## config.mk

```make
export PLATFORM = asap7
export DESIGN_NAME = weight_loader_cxy
export DESIGN_NICKNAME = d
export VERILOG_FILES = /design/src/rtl/weight_loader_cxy.sv
export SDC_FILE = /design/constraint.sdc
export NUM_CORES = 1
export LEC_CHECK = 0
export BUFFER_PORTS_ARGS = -buffer_cell BUFx2_ASAP7_75t_R
export CORE_MARGIN = 2.5
export CORE_UTILIZATION = 40
export CORNER = WC
export CTS_BUF_LIST = BUFx2_ASAP7_75t_R BUFx4_ASAP7_75t_R BUFx8_ASAP7_75t_R
export CTS_CLUSTER_SIZE = 30
export DETAILED_ROUTE_END_ITERATION = 10
export GPL_ROUTABILITY_DRIVEN = 0
export SETUP_SLACK_MARGIN = 10.0
export SYNTH_ARGS = -nofsm -noshare
export SYNTH_HDL_FRONTEND = slang
export SYNTH_SLANG_ARGS = --single-unit
```

## constraint.sdc

```tcl
# times in ps, capacitances in fF
create_clock -name CLK -period 390 [get_ports CLK]
set_clock_uncertainty 20 [all_clocks]
set_input_delay 58.5 -clock CLK [delete_from_list [all_inputs] [get_ports CLK]]
set_output_delay 58.5 -clock CLK [all_outputs]
set_load 10 [all_outputs]
```

## src/rtl/weight_loader_cxy.sv

```systemverilog
// Weight-bank write driver: streams upstream words into the multiplier weight port
// (data one cycle behind enable/address), optionally reads the region back and checks a rotating-XOR signature.
module weight_loader_cxy #(
  parameter int DIM = 16,
  parameter int AW  = 4,
  parameter int DW  = 24
) (
  input  logic            CLK,
  input  logic            RSTn,
  input  logic            START,
  input  logic            LOAD_ALL,
  input  logic [2:0]      PHASE,
  input  logic            VERIFY,
  input  logic            S_VALID,
  input  logic [DW-1:0]   S_DATA,
  output logic            S_READY,
  output logic            W_WEN,
  output logic            W_REN,
  output logic [AW+2:0]   W_ADDR,
  output logic [DW-1:0]   W_WDATA,
  input  logic [DW-1:0]   W_RDATA,
  output logic            BUSY,
  output logic            DONE,
  output logic            ERR
);
  // state | meaning
  // IDLE  | waiting for START
  // WRITE | accepting upstream words, one write per handshake
  // DRAIN | two cycles while the last write data reaches the bank
  // READ  | N reads issued, plus one cycle to absorb the last read data
  // CHECK | DONE pulse, ERR updated; a new START is accepted here
  localparam int CW = AW + 4;
  localparam int MW = AW + 3;

  typedef enum logic [2:0] {IDLE, WRITE, DRAIN, READ, CHECK} state_t;

  state_t          state, state_nx;
  logic [CW-1:0]   cnt, cnt_nx, n_words;
  logic [MW-1:0]   base, base_nx, w_addr_nx;
  logic            load_all_q, load_all_nx, verify_q, verify_nx;
  logic            drain_q, drain_nx, rd_pend;
  logic [DW-1:0]   wr_sig, wr_sig_nx, rd_sig, rd_sig_nx;
  logic [DW-1:0]   data_q, data_nx, w_wdata_nx;
  logic            s_ready_nx, w_wen_nx, w_ren_nx, busy_nx, done_nx, err_nx;
  logic            hs;

  function automatic logic [DW-1:0] rotl1(input logic [DW-1:0] v);
    return {v[DW-2:0], v[DW-1]};
  endfunction

  assign n_words = load_all_q ? CW'(DIM * 8) : CW'(DIM);
  assign hs      = S_READY & S_VALID;

  always_comb begin
    state_nx    = state;
    cnt_nx      = cnt;
    base_nx     = base;
    load_all_nx = load_all_q;
    verify_nx   = verify_q;
    drain_nx    = drain_q;
    wr_sig_nx   = wr_sig;
    rd_sig_nx   = rd_pend ? (rotl1(rd_sig) ^ W_RDATA) : rd_sig;
    data_nx     = data_q;
    s_ready_nx  = 1'b0;
    w_wen_nx    = 1'b0;
    w_ren_nx    = 1'b0;
    w_addr_nx   = W_ADDR;
    w_wdata_nx  = W_WEN ? data_q : W_WDATA;
    busy_nx     = BUSY;
    done_nx     = 1'b0;
    err_nx      = ERR;
    case (state)
      IDLE, CHECK: begin
        state_nx = IDLE;
        busy_nx  = 1'b0;
        if (START) begin
          load_all_nx = LOAD_ALL;
          verify_nx   = VERIFY;
          base_nx     = LOAD_ALL ? '0 : {PHASE, {AW{1'b0}}};
          cnt_nx      = '0;
          wr_sig_nx   = '0;
          rd_sig_nx   = '0;
          err_nx      = 1'b0;
          state_nx    = WRITE;
          s_ready_nx  = 1'b1;
          busy_nx     = 1'b1;
        end
      end
      WRITE: begin
        s_ready_nx = 1'b1;
        if (hs) begin
          w_wen_nx  = 1'b1;
          w_addr_nx = base + cnt[MW-1:0];
          data_nx   = S_DATA;
          wr_sig_nx = rotl1(wr_sig) ^ S_DATA;
          cnt_nx    = cnt + CW'(1);
          if (cnt == n_words - CW'(1)) begin
            state_nx   = DRAIN;
            s_ready_nx = 1'b0;
            drain_nx   = 1'b0;
          end
        end
      end
      DRAIN: begin
        if (!drain_q) begin
          drain_nx = 1'b1;
        end else if (verify_q) begin
          state_nx  = READ;
          cnt_nx    = CW'(1);
          w_ren_nx  = 1'b1;
          w_addr_nx = base;
        end else begin
          state_nx = CHECK;
          done_nx  = 1'b1;
          busy_nx  = 1'b0;
          err_nx   = 1'b0;
        end
      end
      READ: begin
        if (cnt != n_words) begin
          w_ren_nx  = 1'b1;
          w_addr_nx = base + cnt[MW-1:0];
          cnt_nx    = cnt + CW'(1);
        end else if (!W_REN) begin
          // last read data is on W_RDATA now; compare against the folded-in value
          state_nx = CHECK;
          done_nx  = 1'b1;
          busy_nx  = 1'b0;
          err_nx   = (rd_sig_nx != wr_sig);
        end
      end
      default: state_nx = IDLE;
    endcase
  end

  always_ff @(posedge CLK) begin
    if (!RSTn) begin
      state      <= IDLE;
      cnt        <= '0;
      base       <= '0;
      load_all_q <= 1'b0;
      verify_q   <= 1'b0;
      drain_q    <= 1'b0;
      rd_pend    <= 1'b0;
      wr_sig     <= '0;
      rd_sig     <= '0;
      data_q     <= '0;
      S_READY    <= 1'b0;
      W_WEN      <= 1'b0;
      W_REN      <= 1'b0;
      W_ADDR     <= '0;
      W_WDATA    <= '0;
      BUSY       <= 1'b0;
      DONE       <= 1'b0;
      ERR        <= 1'b0;
    end else begin
      state      <= state_nx;
      cnt        <= cnt_nx;
      base       <= base_nx;
      load_all_q <= load_all_nx;
      verify_q   <= verify_nx;
      drain_q    <= drain_nx;
      rd_pend    <= W_REN;
      wr_sig     <= wr_sig_nx;
      rd_sig     <= rd_sig_nx;
      data_q     <= data_nx;
      S_READY    <= s_ready_nx;
      W_WEN      <= w_wen_nx;
      W_REN      <= w_ren_nx;
      W_ADDR     <= w_addr_nx;
      W_WDATA    <= w_wdata_nx;
      BUSY       <= busy_nx;
      DONE       <= done_nx;
      ERR        <= err_nx;
    end
  end
endmodule

```

# Yosys cells after proc, flatten, opt, wreduce, memory -nomap -nowiden
# Index checks and enable logic that the tools add are counted.
totals:
  wordCells: 110
  reg_bits: 131
  input_bits: 57
op_classes:
  n_bitwise: 3
  mux: 53
  n_eq_ne: 16
  addsub: 3
  n_reduce_logical: 17
op_table:
  columns: ["operator", "count"]
  rows:
  - ["2-to-1 mux 24 bit", 5]
  - ["2-to-1 mux 8 bit", 6]
  - ["case mux 24 bit (2 select lines)", 1]
  - ["XOR 24 bit", 2]
  - ["2-to-1 mux 7 bit", 5]
  - ["case mux 8 bit (4 select lines)", 1]
  - ["!= test 24 bit", 1]
  - ["2-to-1 mux 1 bit", 21]
  - ["case mux 7 bit (3 select lines)", 1]
  - ["2-to-1 mux 3 bit", 6]
  - ["!= test 2 bit (second input constant)", 9]
  - ["AND reduction 5 bit", 3]
  - ["case mux 3 bit (4 select lines)", 1]
  - ["AND reduction 6 bit", 2]
  - ["adder 8 x 1 -> 8 bit (second input constant)", 1]
  - ["equality test 8 bit", 1]
  - ["!= test 8 bit", 1]
  - ["case mux 1 bit (2 select lines)", 4]
  - ["subtractor 8 x 1 -> 8 bit (second input constant)", 1]
  - ["adder 7 bit", 1]
  - ["equality test 3 x 2 -> 1 bit (second input constant)", 2]
  - ["case mux 1 bit (3 select lines)", 2]
  - ["AND reduction 2 bit", 3]
  - ["AND reduction 3 bit", 2]
  - ["other kinds (8)", 10]

# Logic depth before layout (Yosys ltp)
logic_depth:
  ltp_word: 6
  ltp_mapped: 9

# Worst setup path after synthesis
# OpenSTA, ideal clock, no wires.
synth_path:
  kind: "flip-flop to flip-flop"
  start: "register S_READY"
  end: "register data_q[10]"
  period_less_slack_ps: 458.8
  path_stages_with_launch: 8
  arrival_ps: 411.3
  n_path_buf: 3
  path_slack_ps: -68.8
  path_cell_list: "DFFHQNx1 -> INVx1 -> AND2x2 -> NAND2x1 -> BUFx3 -> BUFx2 -> OA211x2 -> BUFx2"
synth_between:
  elab_chain_len: 2
synth_lines:
  columns: ["element", "line_no", "text"]
  rows:
  - ["start: declaration", "16", "output logic S_READY,"]
  - ["start signal: assignment", "167", "S_READY <= s_ready_nx;"]
  - ["AND 1 bit", "52", "assign hs = S_READY & S_VALID;"]
  - ["AND reduction 2 bit (no line)", null, null]
  - ["end signal: assignment", "166", "data_q <= data_nx;"]
  - ["end: declaration", "43", "logic [DW-1:0] data_q, data_nx, w_wdata_nx;"]
# Every way passes these cells.
# A chain may end at the register's enable or synchronous reset.

# Worst setup path in the final report
layout_path:
  start: "register rd_pend"
  end: "register ERR"
layout_between:
  elab_chain_len: 5
layout_lines:
  columns: ["element", "line_no", "text"]
  rows:
  - ["start: declaration", "41", "logic drain_q, drain_nx, rd_pend;"]
  - ["start signal: assignment", "144", "rd_pend <= 1'b0;"]
  - ["start signal: assignment", "163", "rd_pend <= W_REN;"]
  - ["2-to-1 mux 24 bit", "62", "rd_sig_nx = rd_pend ? (rotl1(rd_sig) ^ W_RDATA) : rd_sig;"]
  - ["!= test 24 bit", "129", "err_nx = (rd_sig_nx != wr_sig);"]
  - ["2-to-1 mux 1 bit", "124", "end else if (!W_REN) begin"]
  - ["2-to-1 mux 1 bit", "120", "if (cnt != n_words) begin"]
  - ["case mux 1 bit (3 select lines)", "72", "case (state)"]
  - ["end signal: assignment", "174", "ERR <= err_nx;"]
  - ["end: declaration", "24", "output logic ERR"]
# Every way passes these cells. The select of a mux whose other input is x is not followed.

==> impl_metrics.py <==
metrics = {
    "cells_and_area": {
        "fin_cells": 1050,
        "nFillCells": 1117,
        "diodes": 0,
        "syn_to_final_growth_pct": 26.1,
        "nets": 983,
        "drive_above_1_share_pct": 58.8,
    },
    "timing": {
        "layout_min_cycle_time_ps": 459,
        "drv_slew": 0,
        "period_share_pct": 118,
        "hold_viol": 0,
        "max-slew-margin-rel_pct": 65.7,
        "final.setup.worst_slack_ps": -68.7,
        "worstMarginPinSlew_ps": 110,
        "setup-violations-final": 60,
        "max_freq_mhz": 2180,
        "rsz0062_at_grt": "yes",
    },
    "cts": {
        "clockBufferDepth": 2,
        "path_clk_slew_ps": 25,
        "numClockSinks": 127,
        "htree_levels": 4,
        "numCtsBuffers": 17,
        "cts_tree": "done",
        "clock_latency_ps": 117,
        "cts_root_buf": "BUFx4",
    },
    "logic_synthesis": {
        "yosys_warnings": 1,
        "yosys.area_share.simple_pct": 21.5,
        "synth-compound-area-share_pct": 16.9,
        "yosysSeqAreaShare_pct": 38.4,
        "avgSynthCellArea_sq_um": 0.130,
        "synth_adder_area_share_pct": 0.212,
        "syn_area_sq_um": 96.4,
        "synth-xor-area-share_pct": 12.3,
        "synth_nets": 799,
        "netlist_instances": 741,
        "synth_comb_area_leader": "simple AND/OR/NAND/NOR gates",
        "synth.distinct_cells": 28,
        "synth_seq_cells": 127,
    },
    "worst_setup_path": {
        "critPathSlowestCell": "DFFHQNx2",
        "path_cells": "BUFx6f > NAND2x1 > OA21x2 > XNOR2x2 > OR4x1 > OR4x1 > OA21x2",
        "crit_family": "simple AND/OR/NAND/NOR gates",
        "r2r_end": "ERR",
        "worstPathMaxFanout": 18,
        "r2r_setup_slack_ps": -69,
        "end_kind": "register",
        "cp.required_ps": 478,
        "worst-path-buf-inv": 1,
        "worstSetupStartpointType": "register",
        "critical_path_class": "reg2reg",
        "r2r_cells": 7,
        "r2r_start": "rd_pend",
        "arrival_ps": 546,
        "slowest_delay_ps": 107,
    },
    "worst_hold_path": {
        "min_to": "data_q[4]",
        "hp-class": "in2reg",
        "min-delay-start": "S_DATA[4]",
        "hold_path_depth": 3,
    },
    "floorplan": {
        "design.die.area_sq_um": 421,
        "fp.dieW_microns": 20.5,
        "core_sq_um": 234,
        "die_h_microns": 20.5,
        "start_util_pct": 41.3,
        "rows": 56,
        "io_pins": 94,
    },
    "place": {
        "dp.cells": 933,
        "port_buffers": 93,
        "dp_slack_ps": -59.5,
        "hpwl_microns": 1590,
    },
    "global_routing": {
        "use_m3_pct": 12.6,
        "grt_max_degree": 34,
        "grt_pass1_wl_microns": 3390,
        "grt_pass1_vias": 6611,
        "grt_usage_pct": 6.20,
        "globalRoutem4Util_pct": 2.87,
        "busiest_layer": "M3",
        "gr-total-overflow": 0,
        "m2_usage_pct": 12.5,
    },
    "power_and_ir_drop": {
        "p_sw_uw": 185,
        "p_comb_share_pct": 16.4,
        "power.internal_uw": 506,
        "netSwitchingFraction_pct": 26.7,
        "pwr-share-seq_pct": 46.3,
        "pwr-share-clk_pct": 37.3,
        "power_density_nw_per_um2": 5700,
        "peakVddDrop_uv": 2080,
        "p_leak_uw": 1.82,
    },
    "drt": {
        "drtAntennaViolNets": 0,
        "dr.pass1.iters": 4,
        "route.detailed.drc": 0,
        "vias_per_cell": 6.60,
        "wl_per_cell_microns": 2.13,
        "drtIter0Drc": 150,
        "wl_microns": 2240,
        "vias": 6927,
    },
    "job": {
        "drv_cap": 0,
    },
    "outcome": {
        "violations": "setup timing",
        "status": "finished, violations left",
    },
}
## state kept, by name, summed over array words and instances, names as in the netlist
name and flops:
data_q 24, W_WDATA 24, verify_q 1, wr_sig 24, W_WEN 1, rd_pend 1
base 3, drain_q 1, W_REN 1, ERR 1, S_READY 1, DONE 1
state 3, cnt 8, load_all_q 1, BUSY 1, rd_sig 24, W_ADDR 7
## cell type report
cell class / instances / area [sq um] / area share, %
well taps: 112 / 3.27 / 2.69
multi-input cells: 458 / 51.2 / 42.1
flip-flops and latches: 127 / 37.0 / 30.5
repair buffers: 262 / 23.1 / 19.0
clock buffers: 18 / 3.08 / 2.53
inverters: 59 / 2.73 / 2.24
clock inverters: 14 / 1.12 / 0.924
## per-layer routing
metal | part of all wire (%) | routed length [microns]
M3 | 49 | 1100
M2 | 38 | 843
M6 | 0 | 0
M5 | 4.5 | 100
M7 | 0 | 0
M4 | 8.4 | 188
## worst register-to-register path: cells and delay by family, from the launching register on
family                    cells  stage delay, ps
DFF                           1             107
buffers and inverters         1              50
xor gates and xnor gates      1              53
AOI/OAI and AO/OA             2              76
and+or+nand+nor               3             145
## cells in the mapped netlist (all sizes together)
cell type	number	share of area (%)
AOI21	8	0.97
INV	59	2.7
AO21	5	0.45
XNOR2	73	12
OA222	1	0.18
OR3	13	1.2
OR2	8	0.73
XOR2	1	0.17
OR5	2	0.24
AO32	1	0.12
OR4	7	0.74
AND3	67	6.1
BUF	98	7.9
OA211	56	6.8
FA	1	0.21
AND4	7	0.74
AND2	12	1.1
OAI21	7	0.85
OA21	68	7.2
NOR2	40	3.6
DFFHQN	127	38
NAND2	78	7.1
AO211	1	0.24
OA22	1	0.15
## how the worst max path moves through the flow
stage,from,to,slack (ps),depth (start not counted)
after global placement,rd_pend,ERR,-57,7
after detailed placement,rd_pend,ERR,-60,7
final,rd_pend,ERR,-69,7
after floorplan,cnt[6],W_ADDR[0],-48,8
after global routing,rd_pend,ERR,-76,7
after CTS,rd_pend,ERR,-65,7
## layout by cell type, fill, tap and decap left out, types with 5 or more instances in the layout
cell type	count
AND2x2	9
AND3x1	63
AND4x1	6
AOI21x1	8
BUFx12f	7
BUFx2	191
BUFx3	31
BUFx6f	27
BUFx8	17
DFFHQNx1	126
INVx1	52
INVx2	9
INVx3	5
NAND2x1	66
NAND2x2	12
NOR2x1	30
NOR2x2	10
OA211x2	56
OA21x2	68
OAI21x1	7
OR2x2	8
OR3x1	13
OR4x1	7
XNOR2x2	73
## what timing repair did
item	CTS	global route
hold buffers	28	17
setup buffers	23	8
gates cloned	6	5
gates resized for setup	88	37
endpoints found under the setup margin	54	76
pin swaps	62	35
hold endpoints to repair	25	17
## cells by family after synthesis
logic type,after synthesis
AO/OA/AOI/OAI,148
XOR/XNOR,74
adder cells (fa/ha/maj),1
buffers and inverters,157
flip-flops,127
AND/OR/NAND/NOR,234
## power groups by stage
stage	Sequential, uW	Combinational, uW	Clock (uW)
4_1_cts	320	108	261
6_report	321	114	259
3_3_place_gp	331	89.1	0
2_1_floorplan	330	71.0	0
5_1_grt	321	118	272
3_5_place_dp	331	89.6	0
## stage by stage
stage / hold slack, ps / TNS, ps / total power, uW / cell area (sq um) / utilization (%)
6_report: 7.89 / -930 / 693 / 122 / 52.0
3_5_place_dp: 93.6 / -561 / 420 / 106 / 45.5
3_3_place_gp: 93.7 / -461 / 420 / 106 / 45.5
2_1_floorplan: 57.0 / -548 / 401 / 97.2 / -
4_1_cts: 0.169 / -477 / 690 / 118 / 50.6
5_1_grt: 1.84 / -1550 / 711 / 122 / 52.0
Note: power is estimated with default switching activity, not from simulation.
